File: src/rtl/pipe_pkg.sv
// Shared types and defaults for the pipeline hazard-control slice.
package pipe_pkg;

  // Default geometry of the back end tracked by the hazard unit
  localparam int DEF_REG_AW   = 3;
  localparam int DEF_DEPTH    = 3;
  localparam int DEF_LOAD_LAT = 2;

  // Widest register address a shadow entry can hold; narrower cores zero-extend
  localparam int MAX_REG_AW = 16;

  // Forward select value meaning "take the operand from the register file"
  localparam int FWD_RF = 0;

  // One shadow-pipeline slot: valid, writes-register, destination, is-load
  typedef struct packed {
    logic                  v;
    logic                  we;
    logic [MAX_REG_AW-1:0] rd;
    logic                  ld;
  } shadow_entry_t;

endpackage

File: src/rtl/pipe_fwd_sel.sv
// Priority match of one decode source operand against all shadow entries.
// Returns the youngest forwardable producer and flags a too-young load.
module pipe_fwd_sel
  import pipe_pkg::*;
#(
  parameter int REG_AW   = DEF_REG_AW,
  parameter int DEPTH    = DEF_DEPTH,
  parameter int LOAD_LAT = DEF_LOAD_LAT,
  parameter int FW       = $clog2(DEPTH + 1)
) (
  input  shadow_entry_t [DEPTH-1:0] entries,
  input  logic [REG_AW-1:0]         src,
  input  logic                      src_en,
  output logic [FW-1:0]             fwd_sel,
  output logic                      load_hit
);

  logic match;

  // Walk from oldest to youngest so the youngest forwardable match is written last
  always_comb begin
    fwd_sel  = FW'(FWD_RF);
    load_hit = 1'b0;
    match    = 1'b0;
    for (int k = DEPTH - 1; k >= 0; k--) begin
      match = entries[k].v & entries[k].we & src_en &
              (entries[k].rd == MAX_REG_AW'(src));
      if (match && (!entries[k].ld || (k + 1) >= LOAD_LAT)) begin
        fwd_sel = FW'(k + 1);
      end
      if (match && entries[k].ld && (k + 1) < LOAD_LAT) begin
        load_hit = 1'b1;
      end
    end
  end

endmodule

File: src/rtl/pipe_hazard_unit.sv
// Hazard control for the pipelined core: shadow pipeline of destination tags,
// operand forwarding selects, load-use stall and branch flush.
// Optional statistics counters are built when PIPE_HAZARD_STATS_EN is defined.
module pipe_hazard_unit
  import pipe_pkg::*;
#(
  parameter int REG_AW   = DEF_REG_AW,
  parameter int DEPTH    = DEF_DEPTH,
  parameter int LOAD_LAT = DEF_LOAD_LAT,
  parameter int FW       = $clog2(DEPTH + 1)
) (
  input  logic              Clk,
  input  logic              Reset_n,
  input  logic              Hold,
  input  logic              Id_valid,
  input  logic [REG_AW-1:0] Id_rs1,
  input  logic [REG_AW-1:0] Id_rs2,
  input  logic              Id_rs1_en,
  input  logic              Id_rs2_en,
  input  logic [REG_AW-1:0] Id_rd,
  input  logic              Id_we,
  input  logic              Id_load,
  input  logic              Ex_br_taken,
  output logic              Stall,
  output logic              Flush,
  output logic [FW-1:0]     Fwd_a,
  output logic [FW-1:0]     Fwd_b
`ifdef PIPE_HAZARD_STATS_EN
  ,
  output logic [15:0]       Stall_cnt,
  output logic [15:0]       Flush_cnt
`endif
);

  shadow_entry_t [DEPTH-1:0] shadow_q;
  shadow_entry_t [DEPTH-1:0] shadow_d;
  shadow_entry_t             dec_tag;
  logic [FW-1:0]             fwd_a_raw;
  logic [FW-1:0]             fwd_b_raw;
  logic                      hit_a;
  logic                      hit_b;
  logic                      accept;

  pipe_fwd_sel #(
    .REG_AW  (REG_AW),
    .DEPTH   (DEPTH),
    .LOAD_LAT(LOAD_LAT),
    .FW      (FW)
  ) u_sel_rs1 (
    .entries (shadow_q),
    .src     (Id_rs1),
    .src_en  (Id_rs1_en),
    .fwd_sel (fwd_a_raw),
    .load_hit(hit_a)
  );

  pipe_fwd_sel #(
    .REG_AW  (REG_AW),
    .DEPTH   (DEPTH),
    .LOAD_LAT(LOAD_LAT),
    .FW      (FW)
  ) u_sel_rs2 (
    .entries (shadow_q),
    .src     (Id_rs2),
    .src_en  (Id_rs2_en),
    .fwd_sel (fwd_b_raw),
    .load_hit(hit_b)
  );

  // Decode outputs; a taken branch wins over a load-use stall
  always_comb begin
    Flush  = Ex_br_taken & shadow_q[0].v;
    Stall  = Id_valid & (hit_a | hit_b) & ~Flush;
    Fwd_a  = Id_valid ? fwd_a_raw : FW'(FWD_RF);
    Fwd_b  = Id_valid ? fwd_b_raw : FW'(FWD_RF);
    accept = Id_valid & ~Stall & ~Flush;
  end

  // Build the decode tag and advance the shadow pipeline unless frozen
  always_comb begin
    dec_tag    = '0;
    dec_tag.v  = 1'b1;
    dec_tag.we = Id_we;
    dec_tag.rd = MAX_REG_AW'(Id_rd);
    dec_tag.ld = Id_load;
    shadow_d   = shadow_q;
    if (!Hold) begin
      shadow_d[0] = accept ? dec_tag : '0;
      for (int k = 1; k < DEPTH; k++) begin
        shadow_d[k] = shadow_q[k-1];
      end
    end
  end

  // Shadow pipeline register, cleared to bubbles on reset
  always_ff @(posedge Clk or negedge Reset_n) begin
    if (!Reset_n) begin
      shadow_q <= '0;
    end else begin
      shadow_q <= shadow_d;
    end
  end

`ifdef PIPE_HAZARD_STATS_EN
  logic [15:0] stall_cnt_q;
  logic [15:0] stall_cnt_d;
  logic [15:0] flush_cnt_q;
  logic [15:0] flush_cnt_d;

  // Saturating event counters that only count unfrozen cycles
  always_comb begin
    stall_cnt_d = stall_cnt_q;
    flush_cnt_d = flush_cnt_q;
    if (!Hold) begin
      if (Stall && stall_cnt_q != 16'hFFFF) stall_cnt_d = stall_cnt_q + 16'd1;
      if (Flush && flush_cnt_q != 16'hFFFF) flush_cnt_d = flush_cnt_q + 16'd1;
    end
  end

  // Counter registers
  always_ff @(posedge Clk or negedge Reset_n) begin
    if (!Reset_n) begin
      stall_cnt_q <= '0;
      flush_cnt_q <= '0;
    end else begin
      stall_cnt_q <= stall_cnt_d;
      flush_cnt_q <= flush_cnt_d;
    end
  end

  assign Stall_cnt = stall_cnt_q;
  assign Flush_cnt = flush_cnt_q;
`endif

endmodule

File: config.mk
export PLATFORM = ihp-sg13g2
export DESIGN_NAME = pipe_hazard_unit
export DESIGN_NICKNAME = d
export VERILOG_FILES = /design/src/rtl/pipe_pkg.sv /design/src/rtl/pipe_fwd_sel.sv /design/src/rtl/pipe_hazard_unit.sv
export SDC_FILE = /design/constraint.sdc
export NUM_CORES = 1
export LEC_CHECK = 0
export BUFFER_PORTS_ARGS = -buffer_cell sg13g2_buf_2
export CAP_MARGIN = 20
export CORE_AREA = 18 18 81 84
export CTS_BUF_LIST = sg13g2_buf_8
export DETAILED_ROUTE_END_ITERATION = 16
export DIE_AREA = 0 0 99 102
export GPL_TIMING_DRIVEN = 0
export HOLD_SLACK_MARGIN = 0.06
export MAX_ROUTING_LAYER = Metal4
export PLACE_DENSITY = 0.75
export SLEW_MARGIN = 20
export SYNTH_ARGS = -nofsm -noshare
export SYNTH_HDL_FRONTEND = slang
export SYNTH_SLANG_ARGS = --single-unit
File: constraint.sdc
create_clock -name Clk -period 1.5 [get_ports Clk]
set_input_delay 0.075 -clock Clk [delete_from_list [all_inputs] [get_ports Clk]]
set_output_delay 0.075 -clock Clk [all_outputs]
set_load 0.02 [all_outputs]
==> flow_summary.html, run 1 <==
<table>
<tr><th>Metric</th><th>Value</th></tr>
<tr><th colspan="2">Place</th></tr>
<tr><td>Half-perimeter wire length of the detailed placement result</td><td>~2.5 mm</td></tr>
<tr><td>Total of buffers placed on input and output ports</td><td>22</td></tr>
<tr><td>Routability congestion estimate</td><td>roughly 0.65</td></tr>
<tr><td>DP Area</td><td>approximately 1900 um^2</td></tr>
<tr><td>Cell count after placement</td><td>119</td></tr>
<tr><th colspan="2">GRT</th></tr>
<tr><td>Initial antenna violation count</td><td>0</td></tr>
<tr><td>First-pass GRT wire length</td><td>5.00 mm</td></tr>
<tr><td>Number of global-route vias before repair</td><td>a little over 800</td></tr>
<tr><td>Global-route usage over all layers</td><td>0.0667</td></tr>
<tr><td>Total congestion overflow</td><td>0</td></tr>
<tr><td>Maximum number of pins on one net before global-route repair</td><td>9</td></tr>
<tr><th colspan="2">Timing</th></tr>
<tr><td>Setup tns final</td><td>0 ns</td></tr>
<tr><td>Post-Route Hold Slack</td><td>around 0.11 ns</td></tr>
<tr><td>Final period utilization</td><td>0.792</td></tr>
<tr><td>Min Clock Period, post-route</td><td>1.19 ns</td></tr>
<tr><td>RSZ-0062 raised after global routing</td><td>no</td></tr>
<tr><td>Maximum achievable frequency</td><td>0.841 GHz</td></tr>
<tr><td>Max-slew headroom</td><td>0.887</td></tr>
<tr><td>Count of final setup violators</td><td>0</td></tr>
<tr><td>Max-slew violations</td><td>0</td></tr>
<tr><td>Largest clock skew in the final design</td><td>around 0.0018 ns</td></tr>
<tr><td>Pins over their fanout limit</td><td>0</td></tr>
<tr><td>Number of hold violations in the final report</td><td>0</td></tr>
<tr><td>Actual transition at the worst max-transition pin</td><td>between 0.2 and 0.3 ns</td></tr>
<tr><th colspan="2">Routing</th></tr>
<tr><td>Average wire per standard cell</td><td>between 20 and 30 um</td></tr>
<tr><td>Violation count after the first detailed-route iteration</td><td>52</td></tr>
<tr><td>Metal4 wirelength from detailed routing</td><td>~90 um</td></tr>
<tr><td>DRC</td><td>0</td></tr>
<tr><td>Vias</td><td>751</td></tr>
<tr><td>Ratio of routed vias to standard cells</td><td>approximately 6.1</td></tr>
<tr><td>Amount of wire on Metal3 after detailed routing</td><td>about 1.4 mm</td></tr>
<tr><td>DRT Wirelength</td><td>3.13 mm</td></tr>
<tr><td>WL Metal2</td><td>between 1.5 and 2 mm</td></tr>
<tr><td>Number of nets with antenna violations after detailed routing</td><td>0</td></tr>
<tr><td>Detailed-router iteration count before antenna repair</td><td>4</td></tr>
<tr><th colspan="2">Hold path</th></tr>
<tr><td>Hold path cells</td><td>3</td></tr>
<tr><td>Source of the worst hold timing path</td><td>Id_rd[0]</td></tr>
<tr><td>Worst hold-check path type</td><td>in -&gt; reg</td></tr>
<tr><td>Worst Hold End</td><td>shadow_q[1]$_DFFE_PN0N_</td></tr>
<tr><th colspan="2">Finish</th></tr>
<tr><td>Final design area excluding fillers</td><td>slightly above 2000 um^2</td></tr>
<tr><td>Non-filler cells, final</td><td>about 120</td></tr>
<tr><td>Area growth from synthesis to layout</td><td>20.7%</td></tr>
<tr><td>Ratio of cells with drive above 1 in the final layout</td><td>0.242</td></tr>
<tr><td>Antenna fix cells</td><td>0</td></tr>
<tr><td>Largest registers</td><td>shadow_q (16)</td></tr>
<tr><td>Post-layout net count</td><td>roughly 140</td></tr>
<tr><td>Most flop-heavy register</td><td>shadow_q</td></tr>
<tr><td>Number of flip-flops under the largest register name</td><td>16</td></tr>
<tr><th colspan="2">CTS</th></tr>
<tr><td>Total of hold buffers inserted after clock tree synthesis</td><td>0</td></tr>
<tr><td>Largest buffer count on any clock path</td><td>2</td></tr>
<tr><td>Clock buffer count from CTS</td><td>5</td></tr>
<tr><td>Number of setup buffers added after CTS</td><td>0</td></tr>
<tr><td>Clock edge transition at the registers on the reported setup and hold paths</td><td>~0.02 ns</td></tr>
<tr><td>Clock insertion delay at the later pin of the skew report</td><td>about 0.14 ns</td></tr>
<tr><td>Post-CTS resize count</td><td>0</td></tr>
<tr><td>TritonCTS sink count</td><td>16</td></tr>
<tr><td>Buffer cell driving the clock tree root</td><td>sg13g2_buf_8</td></tr>
<tr><td>TritonCTS clock tree</td><td>done</td></tr>
<tr><td>H-tree depth reported by CTS</td><td>2</td></tr>
<tr><th colspan="2">Floorplan</th></tr>
<tr><td>Height of the chip</td><td>about 100 um</td></tr>
<tr><td>I/O pins</td><td>24</td></tr>
<tr><td>Starting density of the core</td><td>0.417</td></tr>
<tr><td>Area of the die</td><td>10100 um^2</td></tr>
<tr><td>Number of tapcells</td><td>0</td></tr>
<tr><td>Core Area</td><td>4010 um^2</td></tr>
<tr><td>Rows</td><td>17</td></tr>
<tr><td>DIE WIDTH</td><td>~99 um</td></tr>
<tr><th colspan="2">Job</th></tr>
<tr><td>Max Cap Viol</td><td>0</td></tr>
<tr><th colspan="2">Pwr</th></tr>
<tr><td>Highest ir drop seen on vdd</td><td>~3.0 mV</td></tr>
<tr><td>Total power</td><td>1140 uW</td></tr>
<tr><td>LEAKAGE</td><td>around 0.13 uW</td></tr>
<tr><td>Power per unit of standard cell area</td><td>~570 nW/um^2</td></tr>
<tr><th colspan="2">Synthesis</th></tr>
<tr><td>Synthesized Nets</td><td>between 100 and 150</td></tr>
<tr><td>Synth cell count leaders</td><td>sg13g2_dfrbpq_1, sg13g2_xor2_1, sg13g2_nand2_1</td></tr>
<tr><td>#FFs+latches synth</td><td>16</td></tr>
<tr><td>Main flop type after synthesis</td><td>sg13g2_dfrbpq_1</td></tr>
<tr><td>Mean area per synthesized cell</td><td>roughly 18 um^2</td></tr>
<tr><td>Post-synth design cell area</td><td>approximately 1700 um^2</td></tr>
<tr><td>Number of instances in the synthesized netlist</td><td>93</td></tr>
<tr><td>Fraction of synthesized cell area taken by the top area cell type</td><td>0.469</td></tr>
<tr><td>Number of synthesis warnings</td><td>1</td></tr>
<tr><td>Cell types occupying the most area after synthesis</td><td>sg13g2_dfrbpq_1, sg13g2_xor2_1, sg13g2_mux2_1</td></tr>
<tr><td>Fraction of the yosys area taken by sequential cells</td><td>0.469</td></tr>
<tr><td>Dominant cell by count in the synthesized netlist</td><td>sg13g2_dfrbpq_1</td></tr>
<tr><td>Cell taking the most area after synthesis</td><td>sg13g2_dfrbpq_1</td></tr>
<tr><td>Distinct cell type count of the synthesized netlist</td><td>21</td></tr>
<tr><th colspan="2">Critical path</th></tr>
<tr><td>Crit path largest cell delay</td><td>between 0.2 and 0.25 ns</td></tr>
<tr><td>Endpoint of the lowest-slack register-to-register path</td><td>shadow_q[2]$_DFFE_PN0N_</td></tr>
<tr><td>Setup slack on the worst flop-to-flop path</td><td>approximately 0.54 ns</td></tr>
<tr><td>Worst Setup End Kind</td><td>output port</td></tr>
<tr><td>Crit path arrival time</td><td>between 1 and 1.5 ns</td></tr>
<tr><td>CP startpoint kind</td><td>flip-flop</td></tr>
<tr><td>Maximum fanout encountered on the critical timing path</td><td>7</td></tr>
<tr><td>Worst endpoint required time</td><td>roughly 1.4 ns</td></tr>
<tr><td>Origin of the critical flop-to-flop path</td><td>shadow_q[18]$_DFFE_PN0N_</td></tr>
<tr><td>Top delay family on crit path</td><td>simple AND/OR/NAND/NOR gates</td></tr>
<tr><td>Critical Path, Cell by Cell</td><td>and3_1 -&gt; nand4_1 -&gt; a21oi_2 -&gt; nor2b_1 -&gt; buf_2</td></tr>
<tr><td>Total buffers and inverters traversed by the critical path</td><td>1</td></tr>
<tr><td>Slowest stage cell on the critical path</td><td>sg13g2_dfrbpq_1</td></tr>
<tr><td>R2R cell count</td><td>4</td></tr>
<tr><td>Startpoint-to-endpoint class of the critical path</td><td>reg -&gt; out</td></tr>
<tr><th colspan="2">Run status</th></tr>
<tr><td>Run status</td><td>finished clean</td></tr>
</table>
-- worst reg2reg max path, stage by stage, from the launching register on --
cell and delay (ns):
sg13g2_dfrbpq_1 0.22, sg13g2_and3_1 0.14, sg13g2_nand4_1 0.18, sg13g2_a21oi_2 0.20
sg13g2_o21ai_1 0.10
-- worst max path at each step --
stage / startpoint / to / slack (ns) / cells after the start
final: shadow_q[18]$_DFFE_PN0N_ / Stall / 0.31 / 5
after global routing: shadow_q[18]$_DFFE_PN0N_ / Stall / 0.16 / 5
after CTS: shadow_q[18]$_DFFE_PN0N_ / Stall / 0.29 / 5
after detailed placement: shadow_q[18]$_DFFE_PN0N_ / Stall / 0.45 / 5
after global placement: shadow_q[18]$_DFFE_PN0N_ / Stall / 0.48 / 5
after floorplan: shadow_q[2]$_DFFE_PN0N_ / Stall / 0.60 / 4
-- report_power, final --
group | switching, uW | internal, uW
combinational | 50.5 | 67.0
sequential | 31.5 | 639
clock | 112 | 244
-- metal layers --
layer,vias to the layer above,part of all wire,global-route usage
Metal5,-,0,-
Metal4,0,0.028,0
Metal3,14,0.44,0.0777
Metal2,340,0.53,0.119
Metal1,397,-,-
-- area by class of cell --
type	count	area, um^2
Buffer	2	21.8
Clock buffer	5	118
Fill cell	231	1990
Inverter	2	10.9
Multi-Input combinational cell	73	856
Sequential cell	16	784
Timing Repair Buffer	26	229
-- through the flow --
stage / utilization / setup slack (ns)
after floorplan: - / 0.595
final: 0.504 / 0.311
after global placement: 0.467 / 0.481
after detailed placement: 0.474 / 0.452
after CTS: 0.504 / 0.289
after global routing: 0.504 / 0.163
-- layout by cell type (no fill, tap or decap) --
cell type | Yosys | final
sg13g2_dfrbpq_1 | 16 | 16
sg13g2_inv_1 | 2 | 2
sg13g2_or2_1 | 1 | 1
sg13g2_a21oi_1 | 2 | 2
sg13g2_buf_8 | 0 | 5
sg13g2_nor3_1 | 1 | 1
sg13g2_and2_1 | 1 | 1
sg13g2_nor4_1 | 4 | 4
sg13g2_mux2_2 | 1 | 1
sg13g2_buf_1 | 1 | 5
sg13g2_nand3_1 | 4 | 4
sg13g2_a21oi_2 | 1 | 1
sg13g2_nor2b_1 | 3 | 3
sg13g2_and3_1 | 2 | 2
sg13g2_buf_2 | 0 | 22
sg13g2_nand2_1 | 11 | 11
sg13g2_o21ai_1 | 8 | 8
sg13g2_xor2_1 | 12 | 12
sg13g2_nand4_1 | 2 | 2
sg13g2_nand2b_1 | 5 | 5
sg13g2_xnor2_1 | 6 | 6
sg13g2_mux2_1 | 9 | 9
sg13g2_buf_4 | 1 | 1
-- kinds of logic (layout without fill, tap and decap cells) --
family / after synthesis / after routing / synth area share
AO/OA/AOI/OAI: 11 / 11 / 0.0629
XOR/XNOR: 18 / 18 / 0.156
buffers and inverters: 4 / 35 / 0.0195
flip-flops: 16 / 16 / 0.469
multiplexers: 10 / 10 / 0.110
AND/OR/NAND/NOR: 34 / 34 / 0.183
(Power assumes the default switching activity.)
==> inputs of run 2 (changes only) <==
- clock period: 1.5 -> 1.13 ns (I/O delays scaled with it)
==> run 2 against run 1 <==
Net effect:
- hold slack worse by 0.018 ns
- clock-buffer cell count stayed put
- largest power group unchanged
- utilization is 1.6 points higher
- power is 34% higher
- die area stayed put
- highest routed layer unchanged
- critical path type unchanged
- sequential power is 33% higher
- design area is 3.1% higher
- critical path depth stayed put
- clock skew hardly changed
==> flow_summary.html, run 2 (synthesis results as in run 1) <==
<table>
<tr><th>Metric</th><th>Value</th></tr>
<tr><th colspan="2">Floorplan</th></tr>
<tr><td>DIE WIDTH</td><td>99 um (unchanged)</td></tr>
<tr><td>Core Area</td><td>4010 um^2 (unchanged)</td></tr>
<tr><td>Number of tapcells</td><td>0 (unchanged)</td></tr>
<tr><td>I/O pins</td><td>24 (unchanged)</td></tr>
<tr><td>Height of the chip</td><td>102 um (unchanged)</td></tr>
<tr><td>Starting density of the core</td><td>0.417 (unchanged)</td></tr>
<tr><td>Area of the die</td><td>10100 um^2 (unchanged)</td></tr>
<tr><td>Rows</td><td>17 (unchanged)</td></tr>
<tr><th colspan="2">Timing</th></tr>
<tr><td>Maximum achievable frequency</td><td>around 0.95 GHz</td></tr>
<tr><td>Max-slew headroom</td><td>0.885 (-0.00151)</td></tr>
<tr><td>Final period utilization</td><td>0.932</td></tr>
<tr><td>Final worst setup slack</td><td>0.0765 ns (-0.235 ns)</td></tr>
<tr><td>Pins over their fanout limit</td><td>0 (unchanged)</td></tr>
<tr><td>Largest clock skew in the final design</td><td>0.00210 ns (+0.000330 ns)</td></tr>
<tr><td>RSZ-0062 raised after global routing</td><td>yes</td></tr>
<tr><td>Number of hold violations in the final report</td><td>0 (unchanged)</td></tr>
<tr><td>Actual transition at the worst max-transition pin</td><td>0.287 ns (+0.00378 ns)</td></tr>
<tr><td>Setup tns final</td><td>0 ns (unchanged)</td></tr>
<tr><td>Count of final setup violators</td><td>0 (unchanged)</td></tr>
<tr><td>Max-slew violations</td><td>0 (unchanged)</td></tr>
<tr><td>Min Clock Period, post-route</td><td>1.05 ns</td></tr>
<tr><th colspan="2">GRT</th></tr>
<tr><td>First-pass GRT wire length</td><td>5.04 mm (+0.72%)</td></tr>
<tr><td>Global-route usage over all layers</td><td>0.0670 (+0.000288)</td></tr>
<tr><td>Initial antenna violation count</td><td>0 (unchanged)</td></tr>
<tr><td>Maximum number of pins on one net before global-route repair</td><td>9 (unchanged)</td></tr>
<tr><td>Number of global-route vias before repair</td><td>826 (+1.2%)</td></tr>
<tr><td>Total congestion overflow</td><td>0 (unchanged)</td></tr>
<tr><th colspan="2">Finish</th></tr>
<tr><td>Most flop-heavy register</td><td>shadow_q</td></tr>
<tr><td>Area growth from synthesis to layout</td><td>24.5%</td></tr>
<tr><td>Leading cell types in the layout, fill and taps excluded</td><td>sg13g2_buf_2, sg13g2_xor2_1, sg13g2_dfrbpq_1, sg13g2_nand2_1, sg13g2_mux2_1</td></tr>
<tr><td>Post-layout net count</td><td>145 (+0.69%)</td></tr>
<tr><td>Final core area utilization</td><td>0.519 (+0.0158)</td></tr>
<tr><td>Leading cell type in the layout, fill and taps excluded</td><td>sg13g2_buf_2</td></tr>
<tr><td>Number of flip-flops under the largest register name</td><td>16 (unchanged)</td></tr>
<tr><td>Antenna fix cells</td><td>0 (unchanged)</td></tr>
<tr><td>Ratio of cells with drive above 1 in the final layout</td><td>0.312 (+0.0701)</td></tr>
<tr><td>Largest registers</td><td>shadow_q (16)</td></tr>
<tr><td>Non-filler cells, final</td><td>125 (+0.81%)</td></tr>
<tr><th colspan="2">Routing</th></tr>
<tr><td>DRT Wirelength</td><td>3.25 mm (+3.7%)</td></tr>
<tr><td>WL Metal2</td><td>1.80 mm (+7.6%)</td></tr>
<tr><td>Vias</td><td>729 (-2.9%)</td></tr>
<tr><td>Amount of wire on Metal3 after detailed routing</td><td>1.39 mm (+1.5%)</td></tr>
<tr><td>DRC</td><td>0 (unchanged)</td></tr>
<tr><td>Metal4 wirelength from detailed routing</td><td>58 um (-35%)</td></tr>
<tr><td>Average wire per standard cell</td><td>26.0 um (+2.9%)</td></tr>
<tr><td>Ratio of routed vias to standard cells</td><td>5.83 (-3.7%)</td></tr>
<tr><td>Detailed-router iteration count before antenna repair</td><td>4 (unchanged)</td></tr>
<tr><td>Violation count after the first detailed-route iteration</td><td>65 (+25%)</td></tr>
<tr><td>Number of nets with antenna violations after detailed routing</td><td>0 (unchanged)</td></tr>
<tr><th colspan="2">Place</th></tr>
<tr><td>Total of buffers placed on input and output ports</td><td>22 (unchanged)</td></tr>
<tr><td>Post-placement setup slack</td><td>0.101 ns (-0.352 ns)</td></tr>
<tr><td>Half-perimeter wire length of the detailed placement result</td><td>2.53 mm (unchanged)</td></tr>
<tr><td>Cell count after placement</td><td>119 (unchanged)</td></tr>
<tr><td>Routability congestion estimate</td><td>0.655 (unchanged)</td></tr>
<tr><th colspan="2">Pwr</th></tr>
<tr><td>Power per unit of standard cell area</td><td>737 nW/um^2 (+30%)</td></tr>
<tr><td>LEAKAGE</td><td>0.133 uW (-1.7%)</td></tr>
<tr><td>Highest ir drop seen on vdd</td><td>3.97 mV (+34%)</td></tr>
<tr><th colspan="2">Hold path</th></tr>
<tr><td>Worst hold-check path type</td><td>in -&gt; reg</td></tr>
<tr><th colspan="2">CTS</th></tr>
<tr><td>Largest buffer count on any clock path</td><td>2 (unchanged)</td></tr>
<tr><td>TritonCTS sink count</td><td>16 (unchanged)</td></tr>
<tr><td>Buffer cell driving the clock tree root</td><td>sg13g2_buf_8</td></tr>
<tr><td>TritonCTS clock tree</td><td>done</td></tr>
<tr><td>H-tree depth reported by CTS</td><td>2 (unchanged)</td></tr>
<tr><td>Clock buffer count from CTS</td><td>5 (unchanged)</td></tr>
<tr><td>Total of hold buffers inserted after clock tree synthesis</td><td>0 (unchanged)</td></tr>
<tr><td>Clock edge transition at the registers on the reported setup and hold paths</td><td>0.02 ns (about the same)</td></tr>
<tr><td>Clock insertion delay at the later pin of the skew report</td><td>0.14 ns (about the same)</td></tr>
<tr><th colspan="2">Run status</th></tr>
<tr><td>Run status</td><td>finished clean</td></tr>
<tr><th colspan="2">Critical path</th></tr>
<tr><td>Maximum fanout encountered on the critical timing path</td><td>4 (-3)</td></tr>
<tr><td>Worst Setup End Kind</td><td>output port</td></tr>
<tr><td>Setup slack on the worst flop-to-flop path</td><td>0.12 ns (-0.42 ns)</td></tr>
<tr><td>Crit path arrival time</td><td>1.00 ns (-0.11 ns)</td></tr>
<tr><td>CP startpoint kind</td><td>flip-flop</td></tr>
<tr><td>Startpoint-to-endpoint class of the critical path</td><td>reg -&gt; out</td></tr>
<tr><td>Worst endpoint required time</td><td>1.07 ns (-0.35 ns)</td></tr>
<tr><th colspan="2">Job</th></tr>
<tr><td>Max Cap Viol</td><td>0 (unchanged)</td></tr>
</table>
[run 2: changes by cell type in the layout (fill, tap and decap cells not counted), sizes merged]
cell | before | now
buf | 33 | 34
[run 2: layout make-up]
type	instances	area [um^2]
sequential	16	791
inverter	2	10.9
fill	223	1930
clock buffer	5	118
buffer	2	21.8
timing repair buffer	27	236
multi-input combinational	73	905
[run 2: critical path, stage by stage, from the launching register on]
cell	delay [ns]
sg13g2_dfrbpq_1	0.21
sg13g2_and3_1	0.13
sg13g2_nand4_1	0.17
sg13g2_nand2b_1	0.15
sg13g2_a21oi_1	0.08
sg13g2_buf_2	0.11
[run 2: power breakdown]
| part | switching [uW] | total (uW) | internal (uW) |
|---|---|---|---|
| clock | 150 | 475 | 325 |
| sequential | 42.5 | 895 | 852 |
| combinational | 76.3 | 166 | 89.5 |
| total | 269 | 1540 | 1270 |
[run 2: stage by stage]
stage	total power (uW)	hold slack [ns]	cell area, um^2
floorplan	985	0.154	1670
global placement	1040	0.228	1870
detailed placement	1050	0.235	1900
CTS	1530	0.0859	2030
global route	1590	0.0889	2080
finish	1540	0.0929	2080
[run 2: repair_timing]
action | in CTS | in global routing
hold endpoints to repair | 0 | 0
pin swaps | 1 | 1
setup buffers | 1 | 0
gates cloned | 0 | 0
gates resized for setup | 0 | 9
setup endpoints to repair | 1 | 8
[run 2: final timing paths]
kind | start | to | cells after the start
worst max-delay path | shadow_q[17]$_DFFE_PN0N_ | Fwd_b[0] | 5
worst min-delay path | Id_rd[0] | shadow_q[1]$_DFFE_PN0N_ | 3
worst max register to register | shadow_q[17]$_DFFE_PN0N_ | shadow_q[2]$_DFFE_PN0N_ | 5
worst min register to register | shadow_q[0]$_DFFE_PN0N_ | shadow_q[0]$_DFFE_PN0N_ | 2
max in group asynchronous | Reset_n | shadow_q[22]$_DFFE_PN0N_ | 3
min in group asynchronous | Reset_n | shadow_q[56]$_DFFE_PN0N_ | 1
[run 2: per-layer routing]
metal | vias to the layer above | global-route usage | part of all wire
Metal1 | 397 | - | -
Metal2 | 326 | 0.120 | 0.55
Metal3 | 6 | 0.0780 | 0.43
Metal4 | 0 | 0 | 0.018
Metal5 | - | - | 0
